<file path="config.mk">
export PLATFORM = ihp-sg13g2
export DESIGN_NAME = divide_seq_flat
export DESIGN_NICKNAME = d
export VERILOG_FILES = /design/src/rtl/divide_seq_if.sv /design/src/rtl/divide_seq.sv /design/src/flat_wrapper.sv
export SDC_FILE = /design/constraint.sdc
export NUM_CORES = 1
export LEC_CHECK = 0
export ABC_AREA = 1
export BUFFER_PORTS_ARGS = -buffer_cell sg13g2_buf_2
export CORE_AREA = 22 22 85 88
export DETAILED_ROUTE_END_ITERATION = 10
export DIE_AREA = 0 0 107 110
export GPL_TIMING_DRIVEN = 0
export PLACE_DENSITY = 0.77
export SLEW_MARGIN = 20
export SYNTH_ARGS = -nofsm -noshare
export SYNTH_HDL_FRONTEND = slang
export SYNTH_SLANG_ARGS = --single-unit
</file>
<file path="constraint.sdc">
create_clock -name clk -period 1.61 [get_ports clk]
set_input_delay 0.0805 -clock clk [delete_from_list [all_inputs] [get_ports clk]]
set_output_delay 0.0805 -clock clk [all_outputs]
set_load 0.1 [all_outputs]
</file>
<file path="src/rtl/divide_seq_if.sv">
// rtl/divide_seq_if.sv - request/result bundle between a divide_seq requester and the divider
interface divide_seq_if #(
    parameter int DIVIDEND_W = 4,
    parameter int DIVISOR_W  = 2
);
    logic                  start;
    logic [DIVIDEND_W-1:0] dividend;
    logic [DIVISOR_W-1:0]  divisor;
    logic                  busy;
    logic                  done;
    logic [DIVIDEND_W-1:0] quotient;
    logic [DIVISOR_W-1:0]  remainder;
    logic                  div_by_zero;

    modport master (
        output start, dividend, divisor,
        input  busy, done, quotient, remainder, div_by_zero
    );

    modport slave (
        input  start, dividend, divisor,
        output busy, done, quotient, remainder, div_by_zero
    );
endinterface

</file>
<file path="src/rtl/divide_seq.sv">
// rtl/divide_seq.sv - sequential restoring divider, one quotient bit per clock (option: DIVIDER_ZERO_CHECK_EN)
module divide_seq #(
    parameter int DIVIDEND_W = 4,
    parameter int DIVISOR_W  = 2
) (
    input  logic          clk,
    input  logic          rst,
    divide_seq_if.slave   bus
);
    localparam int CNT_W = $clog2(DIVIDEND_W + 1);

    typedef enum logic [1:0] {
        IDLE = 2'd0,
        CALC = 2'd1,
        DONE = 2'd2
    } state_t;

    state_t                state_q, state_d;
    logic [DIVIDEND_W-1:0] q_q, q_d;
    logic [DIVISOR_W-1:0]  d_q, d_d;
    // The partial remainder is always < divisor after each step, so its top
    // bit is always zero between iterations; only the shifted value needs it.
    logic [DIVISOR_W-1:0]  r_q, r_d;
    logic [CNT_W-1:0]      cnt_q, cnt_d;
    logic [DIVIDEND_W-1:0] quotient_q, quotient_d;
    logic [DIVISOR_W-1:0]  remainder_q, remainder_d;
    logic                  busy_q, busy_d;
    logic                  done_q, done_d;

    logic                  accept;
    logic                  last_iter;
    logic [DIVISOR_W:0]    r_shift;
    logic                  r_ge;
    logic [DIVISOR_W-1:0]  r_next;

    assign accept    = (state_q == IDLE) && bus.start;
    assign last_iter = (cnt_q == CNT_W'(DIVIDEND_W - 1));

    // State, datapath and output registers
    always_ff @(posedge clk) begin
        if (rst) begin
            state_q     <= IDLE;
            q_q         <= '0;
            d_q         <= '0;
            r_q         <= '0;
            cnt_q       <= '0;
            quotient_q  <= '0;
            remainder_q <= '0;
            busy_q      <= 1'b0;
            done_q      <= 1'b0;
        end else begin
            state_q     <= state_d;
            q_q         <= q_d;
            d_q         <= d_d;
            r_q         <= r_d;
            cnt_q       <= cnt_d;
            quotient_q  <= quotient_d;
            remainder_q <= remainder_d;
            busy_q      <= busy_d;
            done_q      <= done_d;
        end
    end

    // Next-state logic
    always_comb begin
        state_d = state_q;
        case (state_q)
            IDLE: begin
                if (bus.start) begin
`ifdef DIVIDER_ZERO_CHECK_EN
                    state_d = (bus.divisor == '0) ? DONE : CALC;
`else
                    state_d = CALC;
`endif
                end
            end
            CALC:    if (last_iter) state_d = DONE;
            DONE:    state_d = IDLE;
            default: state_d = IDLE;
        endcase
    end

    // One restoring step: shift in the next dividend bit, subtract if it fits
    always_comb begin
        r_shift = {r_q, q_q[DIVIDEND_W-1]};
        r_ge    = (r_shift >= {1'b0, d_q});
        // When the subtraction happens the true result is < divisor, so the
        // narrow modular difference is exact.
        r_next  = r_ge ? (r_shift[DIVISOR_W-1:0] - d_q) : r_shift[DIVISOR_W-1:0];
    end

    // Datapath register updates
    always_comb begin
        q_d         = q_q;
        d_d         = d_q;
        r_d         = r_q;
        cnt_d       = cnt_q;
        quotient_d  = quotient_q;
        remainder_d = remainder_q;
        if (accept) begin
            q_d   = bus.dividend;
            d_d   = bus.divisor;
            r_d   = '0;
            cnt_d = '0;
`ifdef DIVIDER_ZERO_CHECK_EN
            if (bus.divisor == '0) begin
                quotient_d  = '1;
                remainder_d = '0;
            end
`endif
        end else if (state_q == CALC) begin
            q_d   = {q_q[DIVIDEND_W-2:0], r_ge};
            r_d   = r_next;
            cnt_d = cnt_q + CNT_W'(1);
            if (last_iter) begin
                quotient_d  = {q_q[DIVIDEND_W-2:0], r_ge};
                remainder_d = r_next;
            end
        end
    end

    // Status outputs are registered from the next state
    always_comb begin
        busy_d = (state_d != IDLE);
        done_d = (state_d == DONE);
    end

`ifdef DIVIDER_ZERO_CHECK_EN
    logic dbz_q, dbz_d;

    // Divide-by-zero flag: set on the fast path, cleared by any normal result
    always_comb begin
        dbz_d = dbz_q;
        if (accept && (bus.divisor == '0)) begin
            dbz_d = 1'b1;
        end else if ((state_q == CALC) && last_iter) begin
            dbz_d = 1'b0;
        end
    end

    // Divide-by-zero flag register
    always_ff @(posedge clk) begin
        if (rst) begin
            dbz_q <= 1'b0;
        end else begin
            dbz_q <= dbz_d;
        end
    end

    assign bus.div_by_zero = dbz_q;
`else
    assign bus.div_by_zero = 1'b0;
`endif

    assign bus.busy      = busy_q;
    assign bus.done      = done_q;
    assign bus.quotient  = quotient_q;
    assign bus.remainder = remainder_q;
endmodule

</file>
<file path="src/flat_wrapper.sv">
// flat-port wrapper written by rule: the top's interface ports become plain ports
module divide_seq_flat 
#(
    parameter int DIVIDEND_W = 4,
    parameter int DIVISOR_W  = 2
)
  (clk, rst, bus_start, bus_dividend, bus_divisor, bus_busy, bus_done, bus_quotient, bus_remainder, bus_div_by_zero);
  divide_seq_if #(.DIVIDEND_W(DIVIDEND_W), .DIVISOR_W(DIVISOR_W)) bus_i ();
  input  logic clk;
  input  logic rst;
  input wire logic [$bits(bus_i.start)-1:0] bus_start;
  input wire logic [$bits(bus_i.dividend)-1:0] bus_dividend;
  input wire logic [$bits(bus_i.divisor)-1:0] bus_divisor;
  output wire logic [$bits(bus_i.busy)-1:0] bus_busy;
  output wire logic [$bits(bus_i.done)-1:0] bus_done;
  output wire logic [$bits(bus_i.quotient)-1:0] bus_quotient;
  output wire logic [$bits(bus_i.remainder)-1:0] bus_remainder;
  output wire logic [$bits(bus_i.div_by_zero)-1:0] bus_div_by_zero;
  assign bus_i.start = bus_start;
  assign bus_i.dividend = bus_dividend;
  assign bus_i.divisor = bus_divisor;
  assign bus_busy = bus_i.busy;
  assign bus_done = bus_i.done;
  assign bus_quotient = bus_i.quotient;
  assign bus_remainder = bus_i.remainder;
  assign bus_div_by_zero = bus_i.div_by_zero;
  divide_seq #(.DIVIDEND_W(DIVIDEND_W), .DIVISOR_W(DIVISOR_W)) u_core (.clk(clk), .rst(rst), .bus(bus_i));
endmodule
</file>
Word-level counts from Yosys, hierarchy flattened. Cells that the tools add are included.

Add/sub/neg operators: 2. $mul: 0. Div/mod/pow operators: 0. Magnitude comparators: 1. Eq/ne operators: 3. Shifts and indexed selects: 0. Mux-type cells: 6. Bitwise operators: 1. Reduce and logical (&&, ||, !) cells: 6.

Operator list (number): $mux W4 (2); $mux W2 (3); $pmux W2 S2 (1); $reduce_bool A2 Y1 (2); $add A3 B1 Y3 const B (1); $eq A3 B2 Y1 const B (1); $ge A3 B2 Y1 (1); $reduce_and A3 Y1 (1); $eq A2 B1 Y1 const B (1); $eq A2 B2 Y1 const B (1); $logic_not A2 Y1 (1); $reduce_or A2 Y1 (1); $sub A2 B2 Y2 (1); $logic_and A1 B1 Y1 (1); $not A1 Y1 (1).

Flip-flop bits (word level): 21. Bits in latches: 0. RAM bits: 0. Memory bits (read-only): 0. Bits of input ports: 9. Output and inout bits: 9. Logic and storage cells: 28. Memories: 0.

Depth between registers and ports, before layout. Gate-level depths: netlist of run 1.

Depth after elaboration: 4. Gate-level depth with buffers: 8. Depth with buffers taken out: 8.

Worst setup path after synthesis of run 1. Ideal clock, no wire load.

Path type: register -> register. Start point: reg u_core.state_q[1]. End point: reg u_core.quotient_q[0] (netlist: u_core.bus.quotient[0]). Setup time: 0.124 ns. Arrival time: 1.066 ns. Data required time: 1.486 ns. Setup slack: 0.420 ns. Cell stages (with the launch flop): 7. Path buffers: 1. Clock period less this slack: 1.190 ns. Cell sequence: dfrbpq_1 nor2_2 inv_4 nor2_2 buf_8 o21ai_1 a21oi_2.

Word-level cells in the longest chain between the ends: 4. Elaborated cells on any way between the ends: 5. Those cells by class: 1 x eq/ne; 1 x bitwise; 3 x reduce/logical.

Ends and longest elaborated chain: start: declaration (line divide_seq.sv:18) `state_t state_q, state_d;`; start signal: assignment (line divide_seq.sv:52) `state_q <= state_d;`; $logic_not A2 Y1 (line divide_seq.sv:36) `assign accept = (state_q == IDLE) && bus.start;`; $logic_and A1 B1 Y1 (line divide_seq.sv:36); $not A1 Y1 (no line); $reduce_and A3 Y1 (no line) *; end signal: assignment (line divide_seq.sv:57) `quotient_q <= quotient_d;`; end: declaration (line divide_seq.sv:25) `logic [DIVIDEND_W-1:0] quotient_q, quotient_d;`.

Mark *: on every way between the ends. The rest lies on a longest branch, timed or not. A chain may end at the register's enable or synchronous reset.

Worst setup path after layout of run 1.
Start point: reg u_core.state_q[0]. End point: reg u_core.quotient_q[1] (netlist: u_core.bus.quotient[1]).

Same word-level chain as after synthesis.

==> results of run 1 <==
-- cell families after synthesis --
kind of cell	after synthesis	share of synthesized area, %
and+or+nand+nor	32	15.25
xor gates and xnor gates	2	1.683
other	2	0.8413
buffers and inverters	19	8.413
AOI/OAI and AO/OA	29	17.03
DFF	20	56.78
-- power by group through the flow --
stage,Combinational [mW],Clock [mW],Sequential (mW)
finish,0.0947,0.168,0.702
global route,0.106,0.192,0.702
CTS,0.0921,0.176,0.701
detailed placement,0.0916,0,0.713
global placement,0.0873,0,0.712
floorplan,0.0622,0,0.718
-- cells in the mapped netlist (2+ instances only) --
cell type and count:
a21oi_1 11, a21oi_2 3, a221oi_1 2, a22oi_1 2, dfrbpq_1 20, inv_1 13
inv_4 2, nand2_1 13, nand3_1 2, nor2_1 10, nor2_2 2, nor3_1 2
o21ai_1 11, xnor2_1 2
-- cell type report --
cell class	count	share of cell area, %
inverters	16	4.774
multi-input cells	63	28.04
clock buffers	5	2.170
plain buffers	3	2.170
repair buffers	20	8.681
flip-flops and latches	20	46.87
tie cells	21	7.292
-- per-layer routing --
metal / part of all wire (%) / up-vias / routed length, um / track usage [%]
Metal4: 1.1 / 0 / 33 / 0
Metal5: 0 / - / 0 / 0
Metal2: 61 / 319 / 1828 / 11.23
Metal1: - / 422 / - / -
Metal3: 38 / 11 / 1125 / 4.873
-- how the worst max path moves through the flow --
stage          slack, ns                                   to  cells past startpoint
6_report            0.31  u_core.bus.quotient[1]$_SDFFE_PP0P_                      9
5_1_grt             0.19  u_core.bus.quotient[0]$_SDFFE_PP0P_                      9
4_1_cts             0.29  u_core.bus.quotient[1]$_SDFFE_PP0P_                      9
3_5_place_dp        0.32  u_core.bus.quotient[1]$_SDFFE_PP0P_                      9
3_3_place_gp        0.60  u_core.bus.quotient[1]$_SDFFE_PP0P_                      7
2_1_floorplan       0.42  u_core.bus.quotient[0]$_SDFFE_PP0P_                      6
-- cells in the final DEF (no fill, tap or decap) --
cell / n
buf_4: 1
inv_1: 13
inv_2: 1
a22oi_1: 2
dlygate4sd3_1: 1
nand3_1: 2
nor2_2: 2
inv_4: 2
dfrbpq_1: 20
nand3b_1: 1
a21oi_1: 11
a21oi_2: 3
buf_8: 1
nor3_2: 1
tielo: 1
a221oi_1: 2
tiehi: 20
nor3_1: 2
o21ai_1: 11
nand2_1: 13
buf_1: 5
buf_2: 20
nor2b_1: 1
xnor2_1: 2
nor2_1: 10
-- registers in the layout, summed over array words and instances (netlist names) --
signal and count:
u_core.bus.quotient 4, u_core.q_q 4, u_core.cnt_q 3, u_core.bus.remainder 2, u_core.d_q 2, u_core.r_q 2
u_core.state_q 2, u_core.bus.busy 1
-- per-stage QoR --
stage / power (mW) / hold slack [ns] / util, %
2_1_floorplan: 0.7807 / 0.1793 / -
3_3_place_gp: 0.7998 / 0.2491 / 49.48
3_5_place_dp: 0.8046 / 0.2299 / 50.20
4_1_cts: 0.9690 / 0.009780 / 51.32
5_1_grt: 0.9997 / 0.03542 / 51.73
6_report: 0.9644 / 0.04220 / 51.73
-- worst max-delay path, stage by stage, from the launching register on --
cell and delay, ns:
dfrbpq_1 0.23, inv_4 0.03, nor2_2 0.07, buf_1 0.19, inv_4 0.06, nor2_2 0.13
buf_8 0.11, buf_1 0.18, o21ai_1 0.11, a21oi_2 0.06
-- timing repair --
item,CTS,global route
endpoints found under the hold margin,0,1
hold buffers,0,1
gates resized for setup,0,0
==> flow_summary.json, run 1 <==
{
  "status": "complete, no violations",
  "crit_path_max_fanout": 8,
  "antenna_cells": 0,
  "start_kind": "flop",
  "netSwitchingFraction_pct": 18.57,
  "syn_area_mm2": 0.001725,
  "clkPwrFrac_pct": 17.4,
  "ys.flop_type": "dfrbpq_1",
  "comb_power_share_pct": 9.8,
  "ys_warn_count": 1,
  "gp_congestion": 0.4663,
  "drt_wl_total_um": 2986,
  "critPathRequiredTime_ns": 1.69,
  "hold_depth": 3,
  "die_area_mm2": 0.01177,
  "cts_setup_buffers": 0,
  "holdCritStartpoint": "bus_divisor[0]",
  "final_antenna_net_count": 0,
  "fin_cells": 148,
  "num-nets-final": 159,
  "fin_crit_sh_pct": 80.98,
  "cts-root-buf": "buf_2",
  "drv_cap": 0,
  "cts.sinks": 20,
  "rr_endpoint": "u_core.bus.quotient[1]$_SDFFE_PP0P_",
  "num_vias": 752,
  "regArea_um2": 979.8,
  "slew_headroom_pct": 91.18,
  "multi_input_area_um2": 586.1,
  "ir_worst_vdd_mv": 4.574,
  "worstHoldPathType": "in2reg",
  "synth_seq_cells": 20,
  "die_w_um": 107,
  "drt_iter0_drc": 56,
  "r2r_start": "u_core.state_q[0]$_SDFF_PP0_",
  "cts_buffer_depth": 2,
  "cts_tree": "done",
  "ys_types": 23,
  "fin_crit_ns": 1.304,
  "fin_ws_ns": 0.3062,
  "wl_per_cell_um": 20.18,
  "finalHoldViolCount": 0,
  "dp_worst_setup_slack_ns": 0.3241,
  "ios": 18,
  "viasPerCell": 5.081,
  "grt_pass1_vias": 760,
  "dp_hpwl_um": 2388,
  "port_buffers": 15,
  "finalClockSkew_ns": 0.004574,
  "grt_overflow": 0,
  "yosysTopAreaCell": "dfrbpq_1",
  "cts.clk_slew.worst_paths_ns": 0.06,
  "crit_path_start": "u_core.state_q[0]$_SDFF_PP0_",
  "grt_start_max_net_pins": 9,
  "start_util_pct": 42.70,
  "fillerInstances": 237,
  "rsz0062_at_grt": "no",
  "yosysSeqAreaShare_pct": 56.78,
  "cts_made_buffers": 5,
  "grt_pass1_wl_um": 4608,
  "die_h_um": 110,
  "reg2regPathDepth": 9,
  "tns_ns": 0,
  "drive_gt1_share_pct": 20.95,
  "seqPwrFrac_pct": 72.8,
  "syn_inst": 104,
  "p_int_mw": 0.7852,
  "end_kind": "flop",
  "slew_violations": 0,
  "worstMarginPinSlew_ns": 0.2213,
  "cts-htree-levels": 2,
  "p_leak_nw": 129.4,
  "worstHoldEndpoint": "u_core.d_q[0]$_SDFFE_PP0P_",
  "rows": 17,
  "first_pass_iters": 4,
  "core_mm2": 0.004041,
  "synth_top_area_share_pct": 56.78,
  "drv_fanout": 0,
  "area.growth.synth_to_final_pct": 21.14,
  "clock_latency_ns": 0.20,
  "drcViolationCount": 0,
  "place_area_mm2": 0.002029,
  "avgSynthCellArea_um2": 16.59,
  "grt.total_usage_pct": 3.846,
  "taps": 0,
  "power.density_mw_per_mm2": 461.4,
  "antenna_found_initial": 0,
  "fmax_mhz": 767.0,
  "worstPathArrival_ns": 1.38,
  "placed_cells": 142,
  "synth_area_leaders": "dfrbpq_1 57%, a21oi_1 5.8%, o21ai_1 5.8%, nand2_1 5.5%, nor2_1 4.2%",
  "rrSetupSlack_ns": 0.31,
  "crit_type": "reg2reg",
  "setup_viol": 0,
  "switching_power_mw": 0.1791,
  "final_area_mm2": 0.002090
}
(Power assumes the default switching activity.)
==> run 2: changes to the inputs <==
--- a/config.mk
+++ b/config.mk
@@ -11,7 +11,7 @@
 export DETAILED_ROUTE_END_ITERATION = 10
 export DIE_AREA = 0 0 107 110
 export GPL_TIMING_DRIVEN = 0
-export PLACE_DENSITY = 0.77
+export PLACE_DENSITY = 0.8
 export SLEW_MARGIN = 20
 export SYNTH_ARGS = -nofsm -noshare
 export SYNTH_HDL_FRONTEND = slang
==> constraint.sdc (replaced) <==
create_clock -name clk -period 1.1 [get_ports clk]
set_input_delay 0.055 -clock clk [delete_from_list [all_inputs] [get_ports clk]]
set_output_delay 0.055 -clock clk [all_outputs]
set_load 0.1 [all_outputs]
==> flow_summary.json, run 2 (same netlist as run 1, synthesis figures left out) <==
{
  "viasPerCell": 4.923,
  "fin_crit_sh_pct": 90.60,
  "crit_type": "reg2reg",
  "setup_viol": 0,
  "cts_made_buffers": 5,
  "area.growth.synth_to_final_pct": 26.18,
  "antenna_cells": 0,
  "drive_gt1_share_pct": 22.58,
  "cpPeakStageDelay_ns": 0.21,
  "ios": 18,
  "core_mm2": 0.004041,
  "num-nets-final": 163,
  "crit_family": "simple AND/OR/NAND/NOR gates",
  "slew_violations": 0,
  "cts-root-buf": "buf_2",
  "tns_ns": 0,
  "rsz0062_at_grt": "no",
  "die_w_um": 107,
  "path_buf_inv": 1,
  "critPathSlowestCell": "dfrbpq_1",
  "most-common-layout-cells": "20 x buf_2, 20 x tiehi, 18 x dfrbpq_1",
  "grt_start_max_net_pins": 9,
  "fmax_mhz": 1003,
  "cts.clk_slew.worst_paths_ns": 0.07,
  "cts_tree": "done",
  "critPathRequiredTime_ns": 1.17,
  "crit_chain": "inv_1 -> nand2_1 -> nand2_1 -> nand3_1 -> nand3_1 -> nand2_1 -> a21oi_2",
  "num_vias": 763,
  "dp_hpwl_um": 2437,
  "holdCritStartpoint": "bus_divisor[0]",
  "r2r_start": "u_core.q_q[3]$_SDFFE_PP0P_",
  "drt_wl_total_um": 3098,
  "cts_buffer_depth": 2,
  "drv_fanout": 0,
  "die_area_mm2": 0.01177,
  "grt_overflow": 0,
  "wl_per_cell_um": 19.99,
  "rows": 17,
  "finalHoldViolCount": 0,
  "port_buffers": 15,
  "rr_endpoint": "u_core.bus.remainder[0]$_SDFFE_PP0P_",
  "drt_iter0_drc": 56,
  "multi_input_area_um2": 586.1,
  "final_util_pct": 53.88,
  "start_kind": "flop",
  "fin_cells": 155,
  "crit_path_max_fanout": 5,
  "regArea_um2": 983.4,
  "grt_pass1_vias": 744,
  "drv_cap": 0,
  "grt_pass1_wl_um": 4802,
  "fillerInstances": 238,
  "power.density_mw_per_mm2": 670.4,
  "fin_crit_ns": 0.9966,
  "hold_depth": 3,
  "finalPower_mw": 1.460,
  "start_util_pct": 42.70,
  "placed_cells": 142,
  "ir_worst_vdd_mv": 5.501,
  "antenna_found_initial": 0,
  "path_common_cell": "nand2_1",
  "worstHoldEndpoint": "u_core.d_q[0]$_SDFFE_PP0P_",
  "p_leak_nw": 125.6,
  "worstHoldPathType": "in2reg",
  "clock_latency_ns": 0.20,
  "final_antenna_net_count": 0,
  "die_h_um": 110,
  "gp_congestion": 0.4717,
  "reg2regPathDepth": 7,
  "cts.sinks": 20,
  "slew_headroom_pct": 91.30,
  "rrSetupSlack_ns": 0.10,
  "taps": 0,
  "worstMarginPinSlew_ns": 0.2181,
  "status": "complete, no violations",
  "drcViolationCount": 0,
  "end_kind": "flop",
  "finalClockSkew_ns": 0.01083,
  "cts-htree-levels": 2,
  "grt.total_usage_pct": 3.972,
  "worstPathArrival_ns": 1.07,
  "first_pass_iters": 4
}
## run 2: cell types whose count changed in the layout (fill, tap and decap cells not counted), sizes merged
cell,delta
buf,+7
## run 2: how the worst max path moves through the flow
stage                                       from                                    to  slack, ns  cells after the start
floorplan           u_core.state_q[1]$_SDFF_PP0_   u_core.bus.quotient[0]$_SDFFE_PP0P_       0.06                      6
detailed placement  u_core.state_q[0]$_SDFF_PP0_   u_core.bus.quotient[1]$_SDFFE_PP0P_      -0.21                      9
CTS                 u_core.state_q[0]$_SDFF_PP0_   u_core.bus.quotient[1]$_SDFFE_PP0P_       0.04                      9
global route        u_core.state_q[0]$_SDFF_PP0_            u_core.q_q[2]$_SDFFE_PP0P_       0.03                      5
finish                u_core.q_q[3]$_SDFFE_PP0P_  u_core.bus.remainder[0]$_SDFFE_PP0P_       0.10                      7
global placement    u_core.state_q[0]$_SDFF_PP0_   u_core.bus.quotient[1]$_SDFFE_PP0P_       0.11                      7
## run 2: worst reg2reg max path: stages (launching register included)
cell	delay (ns)
dfrbpq_1	0.21
inv_1	0.05
nand2_1	0.08
nand2_1	0.07
nand3_1	0.18
nand3_1	0.08
nand2_1	0.12
a21oi_2	0.08
## run 2: metrics by stage
stage	hold WS [ns]	setup slack (ns)	area, um2
floorplan	0.1538	0.06335	1865
detailed placement	0.1940	-0.2087	2030
global placement	0.2207	0.1070	2001
finish	0.02805	0.1034	2177
global route	0.02835	0.02575	2177
CTS	0.01816	0.03771	2137
## run 2: power breakdown
part | switching [mW] | internal, mW
clock | 0.162 | 0.121
sequential | 0.0128 | 1.01
combinational | 0.0976 | 0.0519
total | 0.272 | 1.19
## run 2: area by class of cell
type / instances / area share, %
buffer: 3 / 2.083
clock buffer: 8 / 3.083
inverter: 16 / 4.583
multi-input combinational: 63 / 26.92
sequential: 20 / 45.17
tie: 21 / 7.000
timing repair buffer: 24 / 11.17
## run 2: timing repair
item                                   CTS  global route
resized for setup                        5             2
cloned                                   0             0
pin swaps                                1             2
endpoints found under the hold margin    1             0
setup buffers                            1             3
setup endpoints to repair                7             3
hold buffers                             1             0
## run 2: layer usage
| metal | routed length (um) | up-vias | share of wire (%) | global-route usage, % |
|---|---|---|---|---|
| Metal1 | - | 433 | - | - |
| Metal2 | 1894 | 312 | 61 | 11.27 |
| Metal3 | 1120 | 18 | 36 | 5.287 |
| Metal4 | 83 | 0 | 2.7 | 0 |
| Metal5 | 0 | - | 0 | 0 |
==> run 3: changes to the inputs <==
--- a/config.mk
+++ b/config.mk
@@ -7,11 +7,13 @@
 export LEC_CHECK = 0
 export ABC_AREA = 1
 export BUFFER_PORTS_ARGS = -buffer_cell sg13g2_buf_2
-export CORE_AREA = 22 22 85 88
+export CELL_PAD_IN_SITES_DETAIL_PLACEMENT = 0
+export CELL_PAD_IN_SITES_GLOBAL_PLACEMENT = 1
+export CORE_MARGIN = 22
+export CORE_UTILIZATION = 39
 export DETAILED_ROUTE_END_ITERATION = 10
-export DIE_AREA = 0 0 107 110
 export GPL_TIMING_DRIVEN = 0
-export PLACE_DENSITY = 0.8
+export PLACE_DENSITY = 0.86
 export SLEW_MARGIN = 20
 export SYNTH_ARGS = -nofsm -noshare
 export SYNTH_HDL_FRONTEND = slang
==> flow_summary.json, run 3 (same netlist as run 1, synthesis figures left out) <==
{
  "fin_crit_ns": 1.022,
  "slew_violations": 0,
  "first_pass_iters": 4,
  "clock_latency_ns": 0.19,
  "fin_crit_sh_pct": 92.94,
  "dp_hpwl_um": 2340,
  "drt_wl_total_um": 3009,
  "grt_pass1_wl_um": 4932,
  "hold-worst-slack_ns": 0.02913,
  "antenna_cells": 0,
  "end_kind": "flop",
  "final_util_pct": 51.24,
  "cts_made_buffers": 5,
  "worstPathArrival_ns": 1.08,
  "start_util_pct": 40.54,
  "finalPower_mw": 1.457,
  "antenna_found_initial": 0,
  "area.growth.synth_to_final_pct": 26.39,
  "drcViolationCount": 0,
  "die_w_um": 110.5,
  "die_h_um": 110.5,
  "grt_start_max_net_pins": 9,
  "grt_pass1_vias": 803,
  "grt.total_usage_pct": 3.769,
  "start_kind": "flop",
  "die_area_mm2": 0.01221,
  "finalHoldViolCount": 0,
  "drt_iter0_drc": 28,
  "gp_congestion": 0.4929,
  "drv_cap": 0,
  "setup_viol": 0,
  "holdCritStartpoint": "bus_divisor[0]",
  "core_mm2": 0.004257,
  "grt_overflow": 0,
  "drv_fanout": 0,
  "most-common-layout-cells": "20 x buf_2, 20 x tiehi, 18 x dfrbpq_1",
  "cts_tree": "done",
  "taps": 0,
  "fin_cells": 156,
  "crit_path_start": "u_core.state_q[0]$_SDFF_PP0_",
  "multi_input_area_um2": 591.5,
  "rsz0062_at_grt": "no",
  "power.density_mw_per_mm2": 668.0,
  "critPathSlowestCell": "dfrbpq_2",
  "worstHoldPathType": "in2reg",
  "fillerInstances": 267,
  "ios": 18,
  "rows": 17,
  "port_buffers": 15,
  "p_leak_nw": 136.1,
  "slew_headroom_pct": 91.42,
  "cts_buffer_depth": 2,
  "r2r_start": "u_core.state_q[0]$_SDFF_PP0_",
  "placed_cells": 142,
  "num_vias": 756,
  "final_antenna_net_count": 0,
  "crit_chain": "inv_4 -> nor2_2 -> buf_8 -> inv_4 -> nor2_2 -> buf_8 -> buf_4 -> inv_1 -> a21oi_2",
  "status": "complete, no violations",
  "cts-root-buf": "buf_2",
  "regArea_um2": 983.4,
  "cts-htree-levels": 2,
  "wl_per_cell_um": 19.29,
  "finalClockSkew_ns": 0.01063,
  "drive_gt1_share_pct": 23.08,
  "cts.sinks": 20,
  "tns_ns": 0,
  "fmax_mhz": 978.1,
  "cts.clk_slew.worst_paths_ns": 0.06,
  "cpPeakStageDelay_ns": 0.21,
  "crit_path_max_fanout": 8,
  "worstMarginPinSlew_ns": 0.2151,
  "viasPerCell": 4.846,
  "num-nets-final": 164,
  "ir_worst_vdd_mv": 4.227,
  "critPathRequiredTime_ns": 1.16,
  "crit_type": "reg2reg"
}
==> run 3: changes by cell type in the layout (fill, tap and decap cells not counted) <==
cell and delta:
buf_8 -1, a21oi_2 +1, buf_1 +1, a21oi_1 -1
buf_4 +1
==> run 3: power by group <==
group,internal (mW),switching [mW]
Combinational,0.0527,0.0957
Sequential,1.01,0.0132
Clock,0.121,0.160
==> run 3: worst max-delay path: cells and delay by family (launching register included) <==
| kind | cells | cell delay (ns) |
|---|---|---|
| buffers and inverters | 6 | 0.43 |
| AO/OA/AOI/OAI | 1 | 0.08 |
| AND/OR/NAND/NOR | 2 | 0.18 |
| flip-flops | 1 | 0.21 |
==> run 3: final timing paths <==
path	to	slack, ns	cells after the start
min reg2reg	u_core.bus.quotient[3]$_SDFFE_PP0P_	0.31	2
max	u_core.cnt_q[2]$_SDFFE_PP0P_	0.08	9
max reg2reg	u_core.cnt_q[2]$_SDFFE_PP0P_	0.08	9
min	u_core.d_q[0]$_SDFFE_PP0P_	0.03	3
==> run 3: cell type report <==
type | count | area share, %
flip-flops and latches | 20 | 45.09
repair buffers | 25 | 11.06
inverters | 16 | 4.576
clock buffers | 8 | 3.078
plain buffers | 3 | 2.080
tie cells | 21 | 6.988
multi-input cells | 63 | 27.12
==> run 3: what timing repair did <==
item | CTS | global route
setup buffers | 1 | 4
hold buffers | 1 | 0
pin swaps | 1 | 2
cloned | 0 | 0
hold endpoints to repair | 1 | 0
setup endpoints to repair | 7 | 3
resized for setup | 5 | 2
==> run 3: stage by stage <==
step,area [um2],setup slack [ns]
floorplan,1865,0.06335
global placement,2001,0.06620
detailed placement,2030,-0.2424
CTS,2137,0.01099
global route,2181,0.01618
finish,2181,0.07766
==> run 3: per-layer routing <==
layer | vias up | GRT usage, % | routed length, um
Metal5 | - | 0 | 0
Metal4 | 0 | 0 | 56
Metal3 | 12 | 5.752 | 1295
Metal2 | 309 | 9.850 | 1657
Metal1 | 435 | - | -
